This design was run with a modified .lib file in place of the original IHP SG13G2 PDK's. Gate delays, capacitances and power were changed (see the excerpt below), so these are not the results of the original IHP SG13G2. The PDK's .lef, .gds and wire RC files are unchanged.

`config.mk`:
```
export PLATFORM = ihp-sg13g2
export DESIGN_NAME = seq_detect_prog
export DESIGN_NICKNAME = d
export VERILOG_FILES = /design/src/rtl/seqdet_pkg.sv /design/src/rtl/seqdet_sat_counter.sv /design/src/rtl/seq_detect_prog.sv
export SDC_FILE = /design/constraint.sdc
export NUM_CORES = 1
export LEC_CHECK = 0
export BUFFER_PORTS_ARGS = -buffer_cell sg13g2_buf_2
export CORE_AREA = 30 30 120 123
export CTS_CLUSTER_DIAMETER = 150
export DETAILED_ROUTE_END_ITERATION = 10
export DIE_AREA = 0 0 150 153
export LIB_FILES = /design/modified/sg13g2_stdcell_typ_1p20V_25C.lib
export PLACE_DENSITY = 0.78
export SETUP_SLACK_MARGIN = 0.2
export SLEW_MARGIN = 40
export SYNTH_ARGS = -nofsm -noshare
export SYNTH_HDL_FRONTEND = slang
export SYNTH_SLANG_ARGS = --single-unit
```
`constraint.sdc`:
```
create_clock -name clock -period 2.6 [get_ports clock]
set_input_delay 0.26 -clock clock [delete_from_list [all_inputs] [get_ports clock]]
set_output_delay 0.26 -clock clock [all_outputs]
set_load 0.005 [all_outputs]
```
`src/rtl/seqdet_pkg.sv`:
```
// seqdet_pkg: shared constants, match-mode encoding and a width helper for the
// programmable sequence detector.
//   DEF_PATTERN / DEF_LEN / DEF_OVERLAP : configuration loaded on reset
//   mode_e                              : MODE_NONOVL (0) / MODE_OVL (1)
//   clog2(v)                            : bits needed to index v values
package seqdet_pkg;

  localparam logic [7:0]  DEF_PATTERN = 8'b0010_1011;
  localparam int unsigned DEF_LEN     = 6;
  localparam bit          DEF_OVERLAP = 1'b1;

  typedef enum logic {
    MODE_NONOVL = 1'b0,
    MODE_OVL    = 1'b1
  } mode_e;

  function automatic int unsigned clog2(input int unsigned v);
    int unsigned r;
    r = 0;
    for (int unsigned i = 0; i < 32; i++) begin
      if ((64'd1 << i) < 64'(v)) r = i + 1;
    end
    return r;
  endfunction

endpackage

```
`src/rtl/seqdet_sat_counter.sv`:
```
// seqdet_sat_counter: saturating up-counter with synchronous clear.
//   clock, reset : rising-edge clock, asynchronous active-high reset
//   clear        : synchronous clear; clear together with inc yields 1
//   inc          : count one event, holds at all-ones
//   count        : current value
module seqdet_sat_counter #(
  parameter int unsigned CNT_W = 16
) (
  input  logic             clock,
  input  logic             reset,
  input  logic             clear,
  input  logic             inc,
  output logic [CNT_W-1:0] count
);

  logic [CNT_W-1:0] count_q, count_d;

  always_comb begin
    count_d = count_q;
    if (clear) begin
      count_d = inc ? CNT_W'(1) : '0;
    end else if (inc && (count_q != '1)) begin
      count_d = count_q + 1'b1;
    end
  end

  always_ff @(posedge clock or posedge reset) begin
    if (reset) count_q <= '0;
    else       count_q <= count_d;
  end

  assign count = count_q;

endmodule

```
`src/rtl/seq_detect_prog.sv`:
```
// seq_detect_prog: runtime-programmable serial bit-sequence detector.
//   clock, reset        : rising-edge clock, asynchronous active-high reset
//   sequence_in/in_valid: serial bit, sampled only while in_valid is high
//   cfg_load            : strobe loading cfg_pattern (right-aligned, bit
//                         cfg_len-1 arrives first), cfg_len, cfg_overlap
//   cnt_clear           : synchronous clear of match_count
//   detector_out        : registered one-cycle match pulse
//   match_count         : saturating number of matches
//   armed               : next valid bit can complete a match
module seq_detect_prog #(
  parameter int unsigned        MAX_LEN     = 8,
  parameter int unsigned        CNT_W       = 16,
  parameter logic [MAX_LEN-1:0] DEF_PATTERN = MAX_LEN'(seqdet_pkg::DEF_PATTERN),
  parameter int unsigned        DEF_LEN     = seqdet_pkg::DEF_LEN,
  parameter bit                 DEF_OVERLAP = seqdet_pkg::DEF_OVERLAP
) (
  input  logic                                   clock,
  input  logic                                   reset,
  input  logic                                   sequence_in,
  input  logic                                   in_valid,
  input  logic                                   cfg_load,
  input  logic [MAX_LEN-1:0]                     cfg_pattern,
  input  logic [seqdet_pkg::clog2(MAX_LEN+1)-1:0] cfg_len,
  input  logic                                   cfg_overlap,
  input  logic                                   cnt_clear,
  output logic                                   detector_out,
  output logic [CNT_W-1:0]                       match_count,
  output logic                                   armed
);

  import seqdet_pkg::*;

  localparam int unsigned     LW        = clog2(MAX_LEN + 1);
  localparam logic [LW-1:0]   MAX_LEN_L = LW'(MAX_LEN);

  logic [MAX_LEN-1:0] hist_q, hist_d, pat_q, pat_d;
  logic [MAX_LEN-1:0] nh, mask;
  logic [LW-1:0]      fill_q, fill_d, len_q, len_d, nf;
  mode_e              ovl_q, ovl_d;
  logic               det_q, det_d;
  logic               match;

  always_comb begin
    nh = {hist_q[MAX_LEN-2:0], sequence_in};
    nf = (fill_q >= MAX_LEN_L) ? MAX_LEN_L : fill_q + 1'b1;

    // Only the low len_q history bits take part in the compare.
    mask = '0;
    for (int unsigned i = 0; i < MAX_LEN; i++) begin
      if (LW'(i) < len_q) mask[i] = 1'b1;
    end

    match  = 1'b0;
    hist_d = hist_q;
    fill_d = fill_q;
    pat_d  = pat_q;
    len_d  = len_q;
    ovl_d  = ovl_q;
    det_d  = 1'b0;

    if (cfg_load) begin
      // A valid bit arriving with the load strobe is dropped.
      pat_d = cfg_pattern;
      ovl_d = mode_e'(cfg_overlap);
      if (cfg_len > MAX_LEN_L)  len_d = MAX_LEN_L;
      else if (cfg_len != '0)   len_d = cfg_len;
      fill_d = '0;
    end else if (in_valid) begin
      match  = (nf >= len_q) && (((nh ^ pat_q) & mask) == '0);
      hist_d = nh;
      fill_d = (match && (ovl_q == MODE_NONOVL)) ? '0 : nf;
      det_d  = match;
    end
  end

  always_ff @(posedge clock or posedge reset) begin
    if (reset) begin
      hist_q <= '0;
      fill_q <= '0;
      pat_q  <= DEF_PATTERN;
      len_q  <= LW'(DEF_LEN);
      ovl_q  <= mode_e'(DEF_OVERLAP);
      det_q  <= 1'b0;
    end else begin
      hist_q <= hist_d;
      fill_q <= fill_d;
      pat_q  <= pat_d;
      len_q  <= len_d;
      ovl_q  <= ovl_d;
      det_q  <= det_d;
    end
  end

  seqdet_sat_counter #(
    .CNT_W (CNT_W)
  ) u_cnt (
    .clock (clock),
    .reset (reset),
    .clear (cnt_clear),
    .inc   (match),
    .count (match_count)
  );

  assign detector_out = det_q;
  // Extra bit keeps fill+1 from wrapping when MAX_LEN fills the LW range.
  assign armed = ({1'b0, fill_q} + 1'b1) >= {1'b0, len_q};

endmodule

```
`ihp-sg13g2_excerpts/config.mk`:
```
# From ihp-sg13g2/config.mk (excerpt)
# A value set with ?= is a default, which the design's own settings replace.
export DONT_USE_CELLS += \
sg13g2_lgcp_1 \
sg13g2_sighold \
sg13g2_slgcp_1 \
sg13g2_dfrbp_2
export IO_PLACER_V ?= Metal2
export IO_PLACER_H ?= Metal3
export MIN_ROUTING_LAYER    ?= Metal2
export MAX_ROUTING_LAYER    ?= Metal5
```
`ihp-sg13g2_excerpts/tech.lef`:
```
# From ihp-sg13g2/lef/sg13g2_tech.lef (excerpt)
LAYER Metal2
  TYPE ROUTING ;
  DIRECTION VERTICAL ;
  PITCH 0.48 ;
  WIDTH 0.20 ;
END Metal2
LAYER Metal3
  TYPE ROUTING ;
  DIRECTION HORIZONTAL ;
  PITCH 0.42 ;
  WIDTH 0.20 ;
END Metal3
LAYER Metal4
  TYPE ROUTING ;
  DIRECTION VERTICAL ;
  PITCH 0.48 ;
  WIDTH 0.20 ;
END Metal4
LAYER Metal5
  TYPE ROUTING ;
  DIRECTION HORIZONTAL ;
  PITCH 0.42 ;
  WIDTH 0.20 ;
END Metal5
# From ihp-sg13g2/lef/sg13g2_stdcell.lef (excerpt)
SITE CoreSite
  CLASS CORE ;
  SIZE 0.48 BY 3.78 ;
END CoreSite
```
`ihp-sg13g2_excerpts/setRC.tcl`:
```
# From ihp-sg13g2/setRC.tcl (excerpt)
# kohm/um and pF/um, for estimates until the routed wires are extracted.
set_layer_rc -layer Metal2 -resistance 2.53519E-03 -capacitance 1.69121E-04
set_layer_rc -layer Metal3 -resistance 1.54329E-03 -capacitance 1.82832E-04
set_layer_rc -layer Metal4 -resistance 6.31424E-04 -capacitance 1.66454E-04
set_layer_rc -layer Metal5 -resistance 6.84051E-04 -capacitance 8.57431E-05
set_wire_rc -signal -resistance 2.07259E-03 -capacitance 1.73072E-04
set_wire_rc -clock -resistance 2.48603E-03 -capacitance 1.44812E-04
```
`ihp-sg13g2_excerpts/modified/cells.lib`:
```
/* Modified .lib (not the original IHP SG13G2 values) */
/* An excerpt, not the whole library; the values are the modified ones that the flow read. It holds,
   for a selection of cell families, the type with the most total area after synthesis of the first
   run. Some cells of the worst setup path after synthesis of the first run are included. Some of
   that path's arcs have their delay table, with only the index points near the path's slews and
   loads. Where several tables fit an arc's edges, the slowest sets its delay; tables that set no
   delay on this path are left out. The other tables are samples, cut to their first index points.
   Other cells, attributes and tables are omitted. */
/* /design/modified/sg13g2_stdcell_typ_1p20V_25C.lib (modified) */
library (sg13g2_stdcell_typ_1p20V_25C) {
  delay_model : table_lookup;
  capacitive_load_unit (1,pf);
  leakage_power_unit : "1pW";
  time_unit : "1ns";
  voltage_unit : "1V";
  input_threshold_pct_fall : 50;
  input_threshold_pct_rise : 50;
  nom_voltage : 1.2;
  output_threshold_pct_fall : 50;
  output_threshold_pct_rise : 50;
  slew_lower_threshold_pct_fall : 20;
  slew_lower_threshold_pct_rise : 20;
  slew_upper_threshold_pct_fall : 80;
  slew_upper_threshold_pct_rise : 80;
  power_lut_template (POWER_7x7ds1) {
    variable_1 : input_transition_time;
    variable_2 : total_output_net_capacitance;
  }
  lu_table_template (TIMING_DELAY_7x7ds1) {
    variable_1 : input_net_transition;
    variable_2 : total_output_net_capacitance;
  }
  power_lut_template (passive_POWER_7x1ds1) {
    variable_1 : input_transition_time;
  }
  cell (sg13g2_a21oi_1) {
    area : 9.072;
    cell_leakage_power : 231.244;
    pin (Y) {
      direction : "output";
      function : "!((A1*A2)+B1)";
    }
    pin (A1) {
      direction : "input";
      capacitance : 0.00394824;
    }
    pin (A2) {
      direction : "input";
      capacitance : 0.00399483;
    }
    pin (B1) {
      direction : "input";
      capacitance : 0.00377056;
    }
  }
  cell (sg13g2_a221oi_1) {
    area : 14.5152;
    pin (Y) {
      direction : "output";
      function : "!((A1*A2)+(B1*B2)+C1)";
      timing () {
        related_pin : "C1";
        timing_sense : negative_unate;
        timing_type : combinational;
        when : "(!A1 * !A2 * B1 * !B2)";
        cell_rise (TIMING_DELAY_7x7ds1) {
          index_1 ("0.0186, 0.0966");
          index_2 ("0.001, 0.0234");
          values ( \
            "0.0577936, 0.216491", \
            "0.0847717, 0.247171" \
          );
        }
      }
    }
    pin (A1) {
      direction : "input";
      capacitance : 0.00388618;
    }
    pin (A2) {
      direction : "input";
      capacitance : 0.00393324;
    }
    pin (B1) {
      direction : "input";
      capacitance : 0.00383113;
    }
    pin (B2) {
      direction : "input";
      capacitance : 0.00395697;
    }
    pin (C1) {
      direction : "input";
      capacitance : 0.00374123;
    }
  }
  cell (sg13g2_and3_1) {
    area : 12.7008;
    pin (X) {
      direction : "output";
      function : "(A*B*C)";
      timing () {
        related_pin : "C";
        timing_sense : positive_unate;
        timing_type : combinational;
        cell_rise (TIMING_DELAY_7x7ds1) {
          index_1 ("0.0186, 0.0966");
          index_2 ("0.001, 0.0234");
          values ( \
            "0.142093, 0.246087", \
            "0.18216, 0.287055" \
          );
        }
      }
    }
    pin (A) {
      direction : "input";
      capacitance : 0.00253572;
    }
    pin (B) {
      direction : "input";
      capacitance : 0.00251441;
    }
    pin (C) {
      direction : "input";
      capacitance : 0.00252248;
    }
  }
  cell (sg13g2_and4_1) {
    area : 14.5152;
    cell_leakage_power : 205.077;
    pin (X) {
      direction : "output";
      function : "(A*B*C*D)";
    }
    pin (A) {
      direction : "input";
      capacitance : 0.00236977;
    }
    pin (B) {
      direction : "input";
      capacitance : 0.00249579;
    }
    pin (C) {
      direction : "input";
      capacitance : 0.00249119;
    }
    pin (D) {
      direction : "input";
      capacitance : 0.00249915;
    }
  }
  cell (sg13g2_buf_16) {
    area : 45.36;
    cell_leakage_power : 1662.47;
    pin (X) {
      direction : "output";
      function : "A";
    }
    pin (A) {
      direction : "input";
      capacitance : 0.0170499;
    }
  }
  cell (sg13g2_buf_4) {
    area : 14.5152;
    pin (X) {
      direction : "output";
      function : "A";
      timing () {
        related_pin : "A";
        timing_sense : positive_unate;
        timing_type : combinational;
        cell_fall (TIMING_DELAY_7x7ds1) {
          index_1 ("0.0186, 0.0966, 0.174");
          index_2 ("0.001, 0.0936");
          values ( \
            "0.0593224, 0.120314", \
            "0.0948528, 0.156802", \
            "0.118299, 0.18223" \
          );
        }
      }
    }
    pin (A) {
      direction : "input";
      capacitance : 0.00370215;
    }
  }
  cell (sg13g2_dfrbpq_1) {
    area : 48.9888;
    cell_leakage_power : 673.881;
    pin (Q) {
      direction : "output";
      function : "IQ";
      timing () {
        related_pin : "CLK";
        timing_sense : non_unate;
        timing_type : rising_edge;
        cell_rise (TIMING_DELAY_7x7ds1) {
          index_1 ("0.0186, 0.0966");
          index_2 ("0.001, 0.0234");
          values ( \
            "0.198516, 0.281376", \
            "0.246231, 0.329822" \
          );
        }
      }
    }
    pin (CLK) {
      direction : "input";
      capacitance : 0.00373907;
      internal_power () {
        rise_power (passive_POWER_7x1ds1) {
          index_1 ("0.0186, 0.0966, 0.174");
          values ( \
            "0.00961072, 0.00927463, 0.0092976" \
          );
        }
      }
    }
    pin (D) {
      direction : "input";
      capacitance : 0.00191649;
    }
    pin (RESET_B) {
      direction : "input";
      capacitance : 0.00686699;
    }
    ff (IQ,IQN) {
      clear : "RESET_B'";
      clocked_on : "CLK";
      next_state : "D";
    }
  }
  cell (sg13g2_inv_1) {
    area : 5.4432;
    cell_leakage_power : 68.6735;
    pin (Y) {
      direction : "output";
      function : "!(A)";
    }
    pin (A) {
      direction : "input";
      capacitance : 0.00326889;
    }
  }
  cell (sg13g2_inv_8) {
    area : 18.144;
    pin (Y) {
      direction : "output";
      function : "!(A)";
      timing () {
        related_pin : "A";
        timing_sense : negative_unate;
        timing_type : combinational;
        cell_rise (TIMING_DELAY_7x7ds1) {
          index_1 ("0.0186, 0.0966");
          index_2 ("0.001, 0.1872");
          values ( \
            "0.0194347, 0.100707", \
            "0.035759, 0.151148" \
          );
        }
      }
    }
    pin (A) {
      direction : "input";
      capacitance : 0.0255938;
    }
  }
  cell (sg13g2_mux2_1) {
    area : 18.144;
    cell_leakage_power : 317.777;
    pin (X) {
      direction : "output";
      function : "(!S*A0)+(S*A1)";
      timing () {
        related_pin : "S";
        timing_sense : negative_unate;
        timing_type : combinational;
        when : "(A0 * !A1)";
        cell_fall (TIMING_DELAY_7x7ds1) {
          index_1 ("0.0186, 0.0966");
          index_2 ("0.001, 0.0234");
          values ( \
            "0.124746, 0.184216", \
            "0.154793, 0.214197" \
          );
        }
      }
      internal_power () {
        related_pin : "S";
        rise_power (POWER_7x7ds1) {
          index_1 ("0.0186, 0.0966");
          index_2 ("0.001, 0.0234");
          values ( \
            "0.00853216, 0.00888993", \
            "0.0084463, 0.00878593" \
          );
        }
      }
    }
    pin (A0) {
      direction : "input";
      capacitance : 0.00286397;
    }
    pin (A1) {
      direction : "input";
      capacitance : 0.00297115;
    }
    pin (S) {
      direction : "input";
      capacitance : 0.00520182;
    }
  }
  cell (sg13g2_nand2b_1) {
    area : 9.072;
    cell_leakage_power : 312.542;
    pin (Y) {
      direction : "output";
      function : "!(!A_N*B)";
    }
    pin (A_N) {
      direction : "input";
      capacitance : 0.003296;
    }
    pin (B) {
      direction : "input";
      capacitance : 0.00444729;
    }
  }
  cell (sg13g2_nand3_1) {
    area : 9.072;
    pin (Y) {
      direction : "output";
      function : "!(A*B*C)";
      timing () {
        related_pin : "B";
        timing_sense : negative_unate;
        timing_type : combinational;
        cell_fall (TIMING_DELAY_7x7ds1) {
          index_1 ("0.0966, 0.174, 0.3294, 0.6408");
          index_2 ("0.001, 0.0234");
          values ( \
            "0.0983331, 0.276601", \
            "0.119582, 0.315718", \
            "0.148232, 0.382573", \
            "0.187932, 0.490654" \
          );
        }
      }
    }
    pin (A) {
      direction : "input";
      capacitance : 0.00423326;
    }
    pin (B) {
      direction : "input";
      capacitance : 0.00442395;
    }
    pin (C) {
      direction : "input";
      capacitance : 0.00437938;
    }
  }
  cell (sg13g2_nor2_1) {
    area : 7.2576;
    cell_leakage_power : 180.773;
    pin (Y) {
      direction : "output";
      function : "!(A+B)";
      internal_power () {
        related_pin : "B";
        rise_power (POWER_7x7ds1) {
          index_1 ("0.0186, 0.0966");
          index_2 ("0.001, 0.0234");
          values ( \
            "0.00240467, 0.00285444", \
            "0.00231487, 0.00258177" \
          );
        }
      }
    }
    pin (A) {
      direction : "input";
      capacitance : 0.00361841;
    }
    pin (B) {
      direction : "input";
      capacitance : 0.00347368;
    }
  }
  cell (sg13g2_nor3_2) {
    area : 16.3296;
    pin (Y) {
      direction : "output";
      function : "!(A+B+C)";
      timing () {
        related_pin : "C";
        timing_sense : negative_unate;
        timing_type : combinational;
        cell_fall (TIMING_DELAY_7x7ds1) {
          index_1 ("0.0186, 0.0966, 0.174");
          index_2 ("0.001, 0.0468");
          values ( \
            "0.0199434, 0.0682853", \
            "0.0394854, 0.11053", \
            "0.0494954, 0.142139" \
          );
        }
      }
    }
    pin (A) {
      direction : "input";
      capacitance : 0.00685403;
    }
    pin (B) {
      direction : "input";
      capacitance : 0.00684464;
    }
    pin (C) {
      direction : "input";
      capacitance : 0.0066305;
    }
  }
  cell (sg13g2_o21ai_1) {
    area : 9.072;
    cell_leakage_power : 231.751;
    pin (Y) {
      direction : "output";
      function : "!((A1+A2)*B1)";
      timing () {
        related_pin : "A1";
        timing_sense : negative_unate;
        timing_type : combinational;
        cell_rise (TIMING_DELAY_7x7ds1) {
          index_1 ("0.0186, 0.0966, 0.174");
          index_2 ("0.001, 0.0234");
          values ( \
            "0.0581521, 0.194555", \
            "0.082953, 0.222748", \
            "0.0990791, 0.246876" \
          );
        }
      }
    }
    pin (A1) {
      direction : "input";
      capacitance : 0.00498989;
    }
    pin (A2) {
      direction : "input";
      capacitance : 0.00494409;
    }
    pin (B1) {
      direction : "input";
      capacitance : 0.00475025;
    }
  }
  cell (sg13g2_or3_1) {
    area : 12.7008;
    cell_leakage_power : 204.831;
    pin (X) {
      direction : "output";
      function : "(A+B+C)";
    }
    pin (A) {
      direction : "input";
      capacitance : 0.00383946;
    }
    pin (B) {
      direction : "input";
      capacitance : 0.00374089;
    }
    pin (C) {
      direction : "input";
      capacitance : 0.00355656;
    }
  }
  cell (sg13g2_or4_1) {
    area : 14.5152;
    pin (X) {
      direction : "output";
      function : "(A+B+C+D)";
      timing () {
        related_pin : "D";
        timing_sense : positive_unate;
        timing_type : combinational;
        cell_fall (TIMING_DELAY_7x7ds1) {
          index_1 ("0.0186, 0.0966");
          index_2 ("0.001, 0.0234, 0.039");
          values ( \
            "0.170268, 0.275201, 0.325895", \
            "0.201557, 0.306919, 0.357153" \
          );
        }
      }
    }
    pin (A) {
      direction : "input";
      capacitance : 0.00383002;
    }
    pin (B) {
      direction : "input";
      capacitance : 0.00369578;
    }
    pin (C) {
      direction : "input";
      capacitance : 0.0036473;
    }
    pin (D) {
      direction : "input";
      capacitance : 0.00352579;
    }
  }
  cell (sg13g2_xor2_1) {
    area : 14.5152;
    cell_leakage_power : 242.11;
    pin (X) {
      direction : "output";
      function : "(A^B)";
      timing () {
        related_pin : "A";
        timing_sense : non_unate;
        timing_type : combinational;
        cell_rise (TIMING_DELAY_7x7ds1) {
          index_1 ("0.0186, 0.0966");
          index_2 ("0.001, 0.0234, 0.039");
          values ( \
            "0.0839785, 0.272654, 0.401877", \
            "0.124896, 0.319987, 0.449631" \
          );
        }
      }
    }
    pin (A) {
      direction : "input";
      capacitance : 0.00718159;
    }
    pin (B) {
      direction : "input";
      capacitance : 0.00641951;
    }
  }
}
```
# results with the modified .lib
Word level (Yosys, flattened, before mapping)
Cells that the tools add are included.
Storage, ports and cells
  register bits: 41
  input bits: 19
  output and inout port bits: 18
  word-level logic and storage cells: 56
Operators by class
  $add $sub $neg: 3
  order comparisons: 12
  eq/ne operators: 1
  mux-type cells: 19
  bitwise operators: 4
  reduce and logical (&&, ||, !) cells: 10
Operator list (count)
  $mux W16: 2
  $mux W4: 6
  $add A16 B1 Y16 const B: 1
  $lt A3 B4 Y1 const A: 4
  $ne A16 B16 Y1 const B: 1
  $mux W1: 11
  $and A8 B8 Y8: 1
  $logic_not A8 Y1: 1
  $lt A1 B4 Y1 const A: 2
  $lt A2 B4 Y1 const A: 2
  $xor A8 B8 Y8: 1
  $reduce_bool A2 Y1: 3
  $add A4 B1 Y5 const B: 1
  $ge A5 B4 Y1: 1
  $add A4 B1 Y4 const B: 1
  $ge A4 B4 Y1: 1
  $ge A4 B4 Y1 const B: 1
  $gt A4 B4 Y1 const B: 1
  $reduce_and A2 Y1: 2
  $reduce_bool A4 Y1: 1
  $logic_and A1 B1 Y1: 3
  $not A1 Y1: 2

Depth between registers and ports, before layout
Gate-level depths: netlist of the first run.
  depth in word-level cells: 10
  depth in mapped cells: 12
  gate-level depth less buffers: 8

Cells and area by module
From an unflattened synthesis of the first run, not the netlist that was laid out.
Second synthesis, totals
  cells, all modules: 248
  area, all modules: 4200.1 um2
By module, submodules not included
  seq_detect_prog: times used 1, cells each 148, area an instance 2616.1 um2, sequential area each 1224.7 um2
  seqdet_sat_counter: times used 1, cells each 100, area an instance 1584.0 um2, sequential area each 783.8 um2

Worst setup path after synthesis of the first run
Ideal clock, no wire load.
  path type: register to register
  start: reg fill_q[0]
  end: reg u_cnt.count_q[6], in the netlist u_cnt.count[6]
  data arrival time: 1.734 ns
  required time: 2.446 ns
  path slack: 0.712 ns
  stages on the path, launching flop included: 13
  path buffers: 4
  cells stage by stage: dfrbpq_1 -> buf_16 -> and3_1 -> buf_2 -> nor3_2 -> or4_1 -> a221oi_1 -> nand3_1 -> buf_4 -> inv_8 -> buf_16 -> and4_1 -> mux2_1
On the way
  longest elaborated chain between the ends: 8
RTL lines
  from (decl): line seq_detect_prog.sv:38  | logic [LW-1:0] fill_q, fill_d, len_q, len_d, nf;
  from (signal assigned): line seq_detect_prog.sv:86  | fill_q <= fill_d;
  $add A4 B1 Y4 / $ge A4 B4 Y1 (equally long branches): line seq_detect_prog.sv:45  | nf = (fill_q >= MAX_LEN_L) ? MAX_LEN_L : fill_q + 1'b1;
  $mux W4 (*): line seq_detect_prog.sv:45
  $ge A4 B4 Y1 (*): line seq_detect_prog.sv:69  | match = (nf >= len_q) && (((nh ^ pat_q) & mask) == '0);
  $logic_and A1 B1 Y1 (*): line seq_detect_prog.sv:69
  $mux W1 (*) (2 in a row)
  named net det_d: line seq_detect_prog.sv:40  | logic det_q, det_d;
  $logic_and A1 B1 Y1 (*): line seqdet_sat_counter.sv:22  | end else if (inc && (count_q != '1)) begin
  $reduce_bool A2 Y1 (no line) (*)
  to (signal assigned): line seqdet_sat_counter.sv:29  | else count_q <= count_d;
  to (decl): line seqdet_sat_counter.sv:16  | logic [CNT_W-1:0] count_q, count_d;
Mark *: on every way through the listed nets, which the timed path passes. The rest lies on a longest branch.
A chain may end at the register's enable or synchronous reset.

Worst setup path in the final report of the first run
  start: reg fill_q[2]
  end: reg u_cnt.count_q[10], in the netlist u_cnt.count[10]
On the way
  longest elaborated chain between the ends: 8
RTL lines
  $add A4 B1 Y4 / $ge A4 B4 Y1 (equally long branches): line seq_detect_prog.sv:45
  $mux W4 (*): line seq_detect_prog.sv:45
  $ge A4 B4 Y1 (*): line seq_detect_prog.sv:69
  $logic_and A1 B1 Y1 (*): line seq_detect_prog.sv:69
  $mux W1 (*): line seq_detect_prog.sv:68  | end else if (in_valid) begin
  $mux W1 (*): line seq_detect_prog.sv:61  | if (cfg_load) begin
  $logic_and A1 B1 Y1 (*): line seqdet_sat_counter.sv:22
  $reduce_bool A2 Y1 (no line) (*)
Every way passes the cells marked *; elsewhere a longest branch is shown, timed or not.

The excerpt's cells in the synthesized netlist of the first run
Cells by type
  dfrbpq_1: count 41, total area 2008.5 um2
  mux2_1: count 20, total area 362.9 um2
  nor2_1: count 36, total area 261.3 um2
  a21oi_1: count 19, total area 172.4 um2
  o21ai_1: count 18, total area 163.3 um2
  and4_1: count 9, total area 130.6 um2
  buf_16: count 2, total area 90.7 um2
  and3_1: count 7, total area 88.9 um2
  xor2_1: count 5, total area 72.6 um2
  nand2b_1: count 7, total area 63.5 um2
  inv_1: count 10, total area 54.4 um2
  a221oi_1: count 3, total area 43.5 um2
  buf_4: count 3, total area 43.5 um2
  nand3_1: count 3, total area 27.2 um2
  or3_1: count 2, total area 25.4 um2
  inv_8: count 1, total area 18.1 um2
  nor3_2: count 1, total area 16.3 um2
  or4_1: count 1, total area 14.5 um2
  types not in the excerpt (18): count 69, total area 689.4 um2
  total: count 257, total area 4347.2 um2

Cell delays on the worst setup path before layout of the first run
Ideal clock, no wire load.
Launch
  path type: register to register
  launch clock arrival: 0.0000 ns
Arcs
  dfrbpq_1: timing arc CLK -> Q, edge in and out rise -> rise, input transition 0.0000 ns, output load 0.0173 pF, cell delay 0.2474 ns
  buf_16: timing arc A -> X, edge in and out rise -> rise, input transition 0.1014 ns, output load 0.0386 pF, cell delay 0.0976 ns
  and3_1: timing arc C -> X, edge in and out rise -> rise, input transition 0.0259 ns, output load 0.0027 pF, cell delay 0.1536 ns
  buf_2: timing arc A -> X, edge in and out rise -> rise, input transition 0.0439 ns, output load 0.0222 pF, cell delay 0.0958 ns
  nor3_2: timing arc C -> Y, edge in and out rise -> fall, input transition 0.0541 ns, output load 0.0034 pF, cell delay 0.0319 ns
  or4_1: timing arc D -> X, edge in and out fall -> fall, input transition 0.0362 ns, output load 0.0036 pF, cell delay 0.1897 ns
  a221oi_1: timing arc C1 -> Y, edge in and out fall -> rise, input transition 0.0534 ns, output load 0.0163 pF, cell delay 0.1792 ns
  nand3_1: timing arc B -> Y, edge in and out rise -> fall, input transition 0.2561 ns, output load 0.0036 pF, cell delay 0.1593 ns
  buf_4: timing arc A -> X, edge in and out fall -> fall, input transition 0.1046 ns, output load 0.0565 pF, cell delay 0.1346 ns
  inv_8: timing arc A -> Y, edge in and out fall -> rise, input transition 0.0556 ns, output load 0.0199 pF, cell delay 0.0371 ns
  buf_16: timing arc A -> X, edge in and out rise -> rise, input transition 0.0290 ns, output load 0.0281 pF, cell delay 0.0630 ns
  and4_1: timing arc B -> X, edge in and out rise -> rise, input transition 0.0204 ns, output load 0.0052 pF, cell delay 0.1988 ns
  mux2_1: timing arc S -> X, edge in and out rise -> fall, input transition 0.0676 ns, output load 0.0019 pF, cell delay 0.1461 ns
At the end point
  data arrival time: 1.7341 ns
  required time: 2.4462 ns
  path slack: 0.7121 ns

# results with the modified .lib
==> results of run 1 <==
cells in the mapped netlist:
cell | instances | area share
nand2_2 | 1 | 0.0025
nand2b_1 | 7 | 0.015
inv_8 | 1 | 0.0042
nand4_1 | 3 | 0.0075
and3_2 | 1 | 0.0029
or3_1 | 2 | 0.0058
and2_1 | 4 | 0.0083
a21oi_1 | 19 | 0.040
or4_1 | 1 | 0.0033
nor4_1 | 3 | 0.0075
buf_2 | 1 | 0.0021
xnor2_1 | 4 | 0.013
nand3_1 | 3 | 0.0063
nor3_2 | 1 | 0.0038
nor2_1 | 36 | 0.060
nor2b_1 | 13 | 0.027
and4_1 | 9 | 0.030
nor2b_2 | 2 | 0.0058
xor2_1 | 5 | 0.017
a21o_1 | 4 | 0.012
inv_1 | 10 | 0.013
buf_16 | 2 | 0.021
a22oi_1 | 3 | 0.0075
dfrbpq_1 | 41 | 0.46
and3_1 | 7 | 0.020
buf_4 | 3 | 0.010
nand3b_1 | 3 | 0.0088
a221oi_1 | 3 | 0.010
o21ai_1 | 18 | 0.038
or2_1 | 2 | 0.0042
buf_1 | 12 | 0.020
nand2_1 | 2 | 0.0033
nor3_1 | 9 | 0.019
mux2_1 | 20 | 0.083
inv_2 | 1 | 0.0017
buf_8 | 1 | 0.0054
layer usage:
metal   track usage  vias up  wire [microns]
Metal5            0        -               0
Metal4            0        0             112
Metal3       0.0747       21            3360
Metal2        0.125      862            4290
Metal1            -     1021               -
repair_timing:
item | in CTS | in global routing
hold endpoints to repair | 0 | 0
setup endpoints to repair | 0 | 3
gates resized for setup | 0 | 2
placed cells by master, fill, tap and decap left out, types with 2 or more instances in the layout:
| cell type | count |
|---|---|
| dfrbpq_1 | 41 |
| buf_2 | 39 |
| nor2_1 | 36 |
| mux2_1 | 20 |
| a21oi_1 | 19 |
| o21ai_1 | 18 |
| buf_1 | 17 |
| buf_4 | 16 |
| nor2b_1 | 13 |
| inv_1 | 10 |
| nor3_1 | 9 |
| and4_1 | 9 |
| nand2b_1 | 7 |
| and3_1 | 6 |
| xor2_1 | 5 |
| xnor2_1 | 4 |
| a21o_1 | 4 |
| and2_1 | 4 |
| nand3b_1 | 3 |
| a22oi_1 | 3 |
| a221oi_1 | 3 |
| nor4_1 | 3 |
| nand3_1 | 3 |
| nand4_1 | 3 |
| nor2b_2 | 2 |
| and3_2 | 2 |
| or2_1 | 2 |
| nand2_1 | 2 |
| or3_1 | 2 |
cell families after synthesis:
family                 after synthesis  share of synthesized area
AND/OR/NAND/NOR                    109                      0.241
AO/OA/AOI/OAI                       47                      0.106
flip-flops                          41                      0.462
buffers and inverters               31                     0.0768
multiplexers                        20                     0.0835
XOR/XNOR                             9                     0.0301
state kept, by name (all words and copies together) (netlist names):
signal / cells
hist_q: 7
pat_q: 8
len_q: 4
detector_out: 1
fill_q: 4
u_cnt.count: 16
ovl_q: 1
through the flow:
step | utilization | hold WS, ns | cells
after floorplan | - | 0.343 | 257
after global placement | 0.561 | 0.361 | 294
after detailed placement | 0.561 | 0.369 | 294
after CTS | 0.590 | 0.163 | 310
after global routing | 0.590 | 0.155 | 310
final | 0.590 | 0.175 | 310
power by group:
part           internal [W]  switching (W)
sequential         0.000803      0.0000402
clock              0.000161       0.000179
combinational     0.0000724      0.0000951
final timing paths:
kind | endpoint | slack, ns | cells past startpoint
max | u_cnt.count[10]$_DFFE_PP0P_ | 0.39 | 10
min | pat_q[0]$_DFFE_PP1P_ | 0.17 | 2
max reg2reg | u_cnt.count[10]$_DFFE_PP0P_ | 0.39 | 10
min reg2reg | ovl_q$_DFFE_PP1P_ | 0.39 | 2
max in group asynchronous | len_q[2]$_DFFE_PP1P_ | 1.56 | 4
min in group asynchronous | u_cnt.count[10]$_DFFE_PP0P_ | 0.53 | 2
cell type report:
type	instances	area (sq um)
Clock buffer	16	232
Fill cell	435	3340
Inverter	12	79.8
Multi-Input combinational cell	185	2000
Sequential cell	41	2010
Timing Repair Buffer	56	477
==> metrics.txt, run 1 <==
status=complete, no violations; yosys warns=1; routability cong.=~0.49; initial antenna violation count=0; min-delay src=cfg_pattern[0]; vias=around 1900; Seq/Total Area, Yosys=0.462; Mapped Area=roughly 4300 sq um; pin count of the biggest net entering global routing=9; Slew headroom=0.836; Antenna Cells=0; hold buffer count at CTS=0; Rows=24; die width=150 microns; final instance area=~4800 sq um; Synth Register Bits=between 40 and 50; Worst Hold Class=input pin to flop; Worst Skew=approximately 0.0056 ns; number of buffers created by CTS=9; worst flop-to-flop path startpoint=fill_q[2]$_DFFE_PP0P_; Reg clk slew, reported paths=~0.050 ns; core box area=8140 sq um; tap cells=0; GRT overflow=0; Final ANT Viol Nets=0; first-pass GRT wire length=about 13 mm; Critical Path Sink Type=flop; Netlist cell types=36; Die Y=between 150 and 200 microns; CP Cell Sequence=and3_2, nor3_2, or4_1, a221oi_1, nand3_1, buf_2, inv_8, buf_1, and4_1, mux2_1; clk buf depth=2; CP Data Required Time=roughly 2.7 ns; H-Tree Depth=3; clock tree root buffer cell=buf_4; final-report hold violation count=0; max-fanout violation count=0; fmax=between 400 and 500 MHz; setup_tns=0 ns; final WL=7.77 mm; Tmin final=between 2 and 2.5 ns; Max Cap Viol=0; dpl ws=around 0.32 ns; Worst Path Max Fanout=8; DP HPWL=6.03 mm; WP data arrival=2.29 ns; Startpoint Class=flop; Syn Inst Count=~260; drt wl/cell=around 25 microns; vias in the first global route=around 2000; die area=about 23000 sq um; TritonCTS clock tree=done; RSZ-0062 raised after global routing=no; CTS sink count=just over 40; Setup Viol. Count Final=0; dpl cell area=between 4000 and 5000 sq um; worst path bufs/invs=3; postcts setup bufs=0; Initial Util=0.534; final total power=0.00135 W; CP delay by family, top=simple AND/OR/NAND/NOR gates; Ports=37; worst vdd ir=2130 uV; max incr delay on CP=between 0.3 and 0.4 ns; IO buf count=36; syn_area_per_cell=between 15 and 20 sq um; worst-skew pair later-pin latency=0.22 ns; area growth from synthesis to layout=10.5%; share of layout cells above drive strength 1=0.203; Slew Limit Fails=0; Slew @ Worst Pin=roughly 0.41 ns; drt pass-1 iters=4; CP max stage cell=dfrbpq_1; DRC=0; Synthesized Nets=~280; final net count=approximately 320; Final WS setup=between 0.3 and 0.4 ns; pwr/cell area=~280 nW/um^2; Global Route Usage Sum=0.0486; Via density=~6.1; crit path launch=fill_q[2]$_DFFE_PP0P_; initial drt markers=150; post-route clock period utilization=0.850; Setup Crit Path Kind=flop to flop; LEAKAGE=around 350 nW
Note: power is estimated with default switching activity, not from simulation.
==> inputs of run 2 (changes only) <==
--- a/config.mk
+++ b/config.mk
@@ -5,13 +5,13 @@
 export SDC_FILE = /design/constraint.sdc
 export NUM_CORES = 1
 export LEC_CHECK = 0
-export BUFFER_PORTS_ARGS = -buffer_cell sg13g2_buf_2
-export CORE_AREA = 30 30 120 123
+export BUFFER_PORTS_ARGS = -buffer_cell sg13g2_buf_1
+export CORE_AREA = 30 30 138 109
 export CTS_CLUSTER_DIAMETER = 150
 export DETAILED_ROUTE_END_ITERATION = 10
-export DIE_AREA = 0 0 150 153
+export DIE_AREA = 0 0 168 139
 export LIB_FILES = /design/modified/sg13g2_stdcell_typ_1p20V_25C.lib
-export PLACE_DENSITY = 0.78
+export PLACE_DENSITY = 0.77
 export SETUP_SLACK_MARGIN = 0.2
 export SLEW_MARGIN = 40
 export SYNTH_ARGS = -nofsm -noshare
# results with the modified .lib
==> run 2 against run 1 <==
Net effect:
- fmax rose by 0.64%
- non-clock buffer count rose by 4
- first-iteration DRC count fell by 23%
- power fell by 0.12%
- global-route usage fell by 0.18 points
- critical path depth fell by 3
- clock-buffer cell count did not move
- core utilization fell by 0.32 points
- flip-flop and latch count did not move
- critical path type unchanged
==> metrics.txt, run 2 (synthesis results as in run 1) <==
Rows=20; Startpoint Class=flop; LEAKAGE=roughly 350 nW; Via density=about 6; post-route clock period utilization=0.845; Final ANT Viol Nets=0; TritonCTS clock tree=done; hold buffer count at CTS=0; core box area=8130 sq um; first-pass GRT wire length=between 10 and 15 mm; Worst Skew=approximately 0.0065 ns; clock tree root buffer cell=buf_4; dpl ws=0.285 ns; min-delay src=cfg_pattern[0]; final-report hold violation count=0; fillers=~460; post-cts repair resize count=0; GRT overflow=0; Reg clk slew, reported paths=around 0.05 ns; fmax=roughly 460 MHz; Global Route Usage Sum=0.0468; Initial Util=0.535; Die Y=139 microns; initial drt markers=116; IO buf count=36; die width=~170 microns; Final WS setup=just over 0.4 ns; CP Data Required Time=about 2.7 ns; setup_tns=0 ns; final net count=around 330; max FFs per register=16; clk buf depth=2; max-fanout violation count=0; Metal3 routed WL=roughly 3.8 mm; worst flop-to-flop path startpoint=fill_q[2]$_DFFE_PP0P_; most common cell after layout, fill and taps aside=buf_1; drt pass-1 iters=4; number of buffers created by CTS=9; placed cells=about 300; worst vdd ir=about 3800 uV; final WL=approximately 7.8 mm; Setup Crit Path Kind=flop to flop; hold path cells=2; status=complete, no violations; share of layout cells above drive strength 1=0.0764; Slew headroom=0.828; Metal2 Wirelength=a little under 4 mm; Endpoint, Worst Hold=pat_q[0]$_DFFE_PP1P_; Metal4 Wirelength=around 94 microns; pwr/cell area=283 nW/um^2; CTS sink count=41; routability cong.=roughly 0.52; Ports=37; WP data arrival=2.28 ns; die area=roughly 23000 sq um; Worst Path Max Fanout=8; pin count of the biggest net entering global routing=9; Critical Path Sink Type=flop; DRC=0; tap cells=0; Antenna Cells=0; Max Cap Viol=0; RSZ-0062 raised after global routing=no; Reg-to-Reg End=u_cnt.count[3]$_DFFE_PP0P_; Finished Layout Cells=around 310; Slew Limit Fails=0; final total power=0.00135 W; vias=between 1500 and 2000; Worst Hold Class=input pin to flop; cells on worst reg2reg path=7; Tmin final=between 2 and 2.5 ns; R2R Setup Slk=just over 0.4 ns; area growth from synthesis to layout=9.68%; most frequent cells in the layout=buf_1 (59), dfrbpq_1 (41), nor2_1 (36); vias in the first global route=1967; drt wl/cell=24.9 microns; Slew @ Worst Pin=~0.43 ns; H-Tree Depth=3; initial antenna violation count=0; worst-skew pair later-pin latency=~0.23 ns; Setup Viol. Count Final=0; DP HPWL=6.29 mm
[run 2: routing by layer]
| metal | share of wire | vias up | global-route usage |
|---|---|---|---|
| Metal5 | 0 | - | 0 |
| Metal1 | - | 1034 | - |
| Metal3 | 0.49 | 31 | 0.0805 |
| Metal2 | 0.50 | 850 | 0.110 |
| Metal4 | 0.012 | 0 | 0 |
[run 2: critical path, stage by stage, from the launching register on]
cell and delay [ns]:
dfrbpq_1 0.35, and3_1 0.35, nor3_2 0.06, or4_1 0.19, a221oi_1 0.23, nand4_1 0.50
nor3_1 0.19, mux2_1 0.18
[run 2: power breakdown]
| part | internal, W | total, W | switching (W) |
|---|---|---|---|
| Sequential | 0.000803 | 0.000844 | 0.0000414 |
| Clock | 0.000161 | 0.000340 | 0.000179 |
| Combinational | 0.0000700 | 0.000165 | 0.0000954 |
[run 2: layout make-up]
class,count,area (sq um),share of cell area
clock buffer,16,232,0.0487
inverter,12,79.8,0.0167
multi-input combinational,185,2000,0.420
sequential,41,2010,0.421
timing repair buffer,60,443,0.0928
[run 2: metrics by stage]
stage | hold slack (ns) | utilization | area (sq um)
6_report | 0.176 | 0.587 | 4770
5_1_grt | 0.163 | 0.587 | 4770
4_1_cts | 0.167 | 0.585 | 4750
3_5_place_dp | 0.376 | 0.556 | 4520
3_3_place_gp | 0.372 | 0.556 | 4520
2_1_floorplan | 0.343 | - | 4350
[run 2: timing repair]
| item | CTS | global route |
|---|---|---|
| endpoints found under the hold margin | 0 | 0 |
| setup endpoints to repair | 0 | 6 |
| setup buffers | 0 | 1 |
[run 2: worst max path at each step]
stage          slack [ns]                   from                    endpoint  depth (start not counted)
6_report             0.40  fill_q[2]$_DFFE_PP0P_  u_cnt.count[3]$_DFFE_PP0P_                          7
2_1_floorplan        0.71  fill_q[0]$_DFFE_PP0P_  u_cnt.count[6]$_DFFE_PP0P_                         12
3_3_place_gp         0.37  fill_q[2]$_DFFE_PP0P_  u_cnt.count[6]$_DFFE_PP0P_                          9
5_1_grt              0.20  fill_q[2]$_DFFE_PP0P_  u_cnt.count[3]$_DFFE_PP0P_                          7
4_1_cts              0.27  fill_q[2]$_DFFE_PP0P_  u_cnt.count[6]$_DFFE_PP0P_                          9
3_5_place_dp         0.29  fill_q[2]$_DFFE_PP0P_  u_cnt.count[6]$_DFFE_PP0P_                          9
==> inputs of run 3 (changes only) <==
--- a/config.mk
+++ b/config.mk
@@ -5,13 +5,14 @@
 export SDC_FILE = /design/constraint.sdc
 export NUM_CORES = 1
 export LEC_CHECK = 0
+export ABC_AREA = 1
 export BUFFER_PORTS_ARGS = -buffer_cell sg13g2_buf_1
-export CORE_AREA = 30 30 138 109
+export CORE_AREA = 30 30 139 110
 export CTS_CLUSTER_DIAMETER = 150
 export DETAILED_ROUTE_END_ITERATION = 10
-export DIE_AREA = 0 0 168 139
+export DIE_AREA = 0 0 169 140
 export LIB_FILES = /design/modified/sg13g2_stdcell_typ_1p20V_25C.lib
-export PLACE_DENSITY = 0.77
+export PLACE_DENSITY = 0.76
 export SETUP_SLACK_MARGIN = 0.2
 export SLEW_MARGIN = 40
 export SYNTH_ARGS = -nofsm -noshare
==> constraint.sdc (replaced) <==
create_clock -name clock -period 1.8 [get_ports clock]
set_input_delay 0.18 -clock clock [delete_from_list [all_inputs] [get_ports clock]]
set_output_delay 0.18 -clock clock [all_outputs]
set_load 0.005 [all_outputs]
# results with the modified .lib
==> run 3 against run 2 <==
Net effect:
- power is 54% higher
- register-to-register slack worse by 0.39 ns
- synthesized area is 3.4% lower
- wire length is 5.3% higher
- sequential share of layout area is 2.6 points lower
- clock skew is 0.00059 ns lower
- highest routed layer unchanged
- flip-flop and latch count stayed put
- global-route usage is 0.12 points higher
==> metrics.txt, run 3 <==
status=complete, no violations; Setup Viol. Count Final=0; Ports=37; Netlist cell types=25; Mapped Area=around 4200 sq um; crit path to=u_cnt.count[10]$_DFFE_PP0P_; Syn Inst Count=282; Rows=21; worst vdd ir=4750 uV; area of the multi-input gates=between 1500 and 2000 sq um; IO buf count=36; worst flop-to-flop path startpoint=u_cnt.count[3]$_DFFE_PP0P_; drt wl/cell=roughly 22 microns; core box area=roughly 8600 sq um; leading area contributor after synthesis=dfrbpq_1; routability cong.=between 0.4 and 0.5; pwr/cell area=407 nW/um^2; most frequent cells in the layout=buf_1 (83), nor2_1 (44), inv_1 (39); yosys warns=1; most common cell after layout, fill and taps aside=buf_1; fmax=roughly 560 MHz; initial drt markers=111; drt pass-1 iters=4; Worst Skew=0.00592 ns; fillers=480; die width=around 170 microns; first-pass GRT wire length=between 10 and 15 mm; DP HPWL=6.25 mm; CTS sink count=slightly above 40; most common cell in the netlist=nor2_1; Metal2 Wirelength=~4.5 mm; Die Y=around 140 microns; top cell type's share of synthesized area=0.478; Synthesized Nets=roughly 300; Critical Path Sink Type=flop; CP Data Required Time=between 1.5 and 2 ns; GRT overflow=0; ranking of synthesized cells by area=dfrbpq_1 (48%), nor2_1 (8.5%), nor3_1 (6.7%); Reg clk slew, reported paths=0.05 ns; Core Util, Final=0.592; Antenna Cells=0; share of layout cells above drive strength 1=0.194; syn_area_per_cell=~15 sq um; max FFs per register=16; tap cells=0; cells on worst reg2reg path=14; TritonCTS clock tree=done; Slew @ Worst Pin=between 0.2 and 0.3 ns; crit path launch=u_cnt.count[3]$_DFFE_PP0P_; FF+latch area=2020 sq um; LEAKAGE=approximately 370 nW; DRC=0; Initial Util=0.488; Metal4 Wirelength=158 microns; Hold WS=about 0.097 ns; Final ANT Viol Nets=0; Slew Limit Fails=0; Synth Register Bits=~40; final total power=approximately 0.0021 W; post-route clock period utilization=0.995; final-report hold violation count=0; Worst Path Max Fanout=4; Max Cap Viol=0; hold buffer count at CTS=0; Via density=5.47; Reg-to-Reg End=u_cnt.count[10]$_DFFE_PP0P_; Seq/Total Area, Yosys=0.478; RSZ-0062 raised after global routing=yes; Slew headroom=0.887; Tmin final=between 1.5 and 2 ns; vias=roughly 2100; vias in the first global route=roughly 2200; WP data arrival=around 1.9 ns; H-Tree Depth=3; pin count of the biggest net entering global routing=9; worst-skew pair later-pin latency=between 0.2 and 0.25 ns; die area=roughly 24000 sq um; number of buffers created by CTS=9; clock tree root buffer cell=buf_4; initial antenna violation count=0; Metal3 routed WL=between 3 and 4 mm; R2R Setup Slk=approximately 0.0090 ns; final net count=395; final WL=a little over 8 mm; most common library cells after synthesis=nor2_1 (49), dfrbpq_1 (41), inv_1 (41), nor3_1 (31), a21oi_1 (22); Setup Crit Path Kind=flop to flop; max-fanout violation count=0; Startpoint Class=flop; Synth Flop Type=dfrbpq_1; clk buf depth=2; area growth from synthesis to layout=21.3%; Worst Hold Class=input pin to flop; Global Route Usage Sum=0.0480
run 3: critical path: stages (launching register included):
cell      delay [ns]
dfrbpq_2        0.25
inv_2           0.05
nor4_2          0.21
nand2_2         0.12
nor4_2          0.14
nand2_2         0.11
nor4_2          0.14
nand2_2         0.11
nor3_2          0.09
nor2b_2         0.07
nor2b_2         0.08
buf_2           0.11
buf_8           0.08
nor2_2          0.02
nor2_1          0.06
run 3: where the power goes:
part	total, W	internal [W]	switching [W]
logic	0.000350	0.000138	0.000211
clock network	0.000495	0.000233	0.000262
registers	0.00123	0.00117	0.0000629
total	0.00208	0.00154	0.000537
run 3: per-stage QoR:
step                setup slack, ns  setup TNS (ns)  std cells  area [sq um]
finish                      0.00901               0        381          5100
global route                 -0.116           -1.32        381          5100
CTS                        -0.00155        -0.00327        369          4910
detailed placement         -0.00859         -0.0449        346          4620
global placement             0.0663               0        346          4620
floorplan                   -0.0831          -0.846        282          4210
run 3: kinds of logic (layout without fill, tap and decap cells):
kind of cell              after synthesis  in the layout  synth area share
and+or+nand+nor                       131            131             0.283
buffers and inverters                  52            151            0.0873
AOI/OAI and AO/OA                      45             45             0.101
DFF                                    41             41             0.478
muxes                                   7              7            0.0302
xor gates and xnor gates                6              6            0.0207
run 3: worst min path at each step:
stage	from	endpoint	cells after the start
finish	cfg_overlap	ovl_q$_DFFE_PP1P_	2
CTS	cfg_pattern[5]	pat_q[5]$_DFFE_PP1P_	2
floorplan	cfg_pattern[0]	pat_q[0]$_DFFE_PP1P_	1
global route	cfg_overlap	ovl_q$_DFFE_PP1P_	2
global placement	cfg_overlap	ovl_q$_DFFE_PP1P_	2
detailed placement	cfg_pattern[5]	pat_q[5]$_DFFE_PP1P_	2
run 3: area by class of cell:
| cell class | count | area share |
|---|---|---|
| Timing Repair Buffer | 91 | 0.141 |
| Sequential cell | 41 | 0.396 |
| Inverter | 44 | 0.0495 |
| Multi-Input combinational cell | 189 | 0.368 |
| Clock buffer | 16 | 0.0456 |
run 3: routing by layer:
| metal | GRT usage | share of wire | vias to the layer above |
|---|---|---|---|
| Metal1 | - | - | 1140 |
| Metal2 | 0.121 | 0.55 | 908 |
| Metal3 | 0.0758 | 0.43 | 37 |
| Metal4 | 0.000380 | 0.019 | 0 |
| Metal5 | 0 | 0 | - |
run 3: what timing repair did:
item / CTS / global route
resized for setup: 4 / 18
setup buffers: 7 / 12
hold endpoints to repair: 0 / 0
pin swaps: 2 / 4
endpoints found under the setup margin: 15 / 20
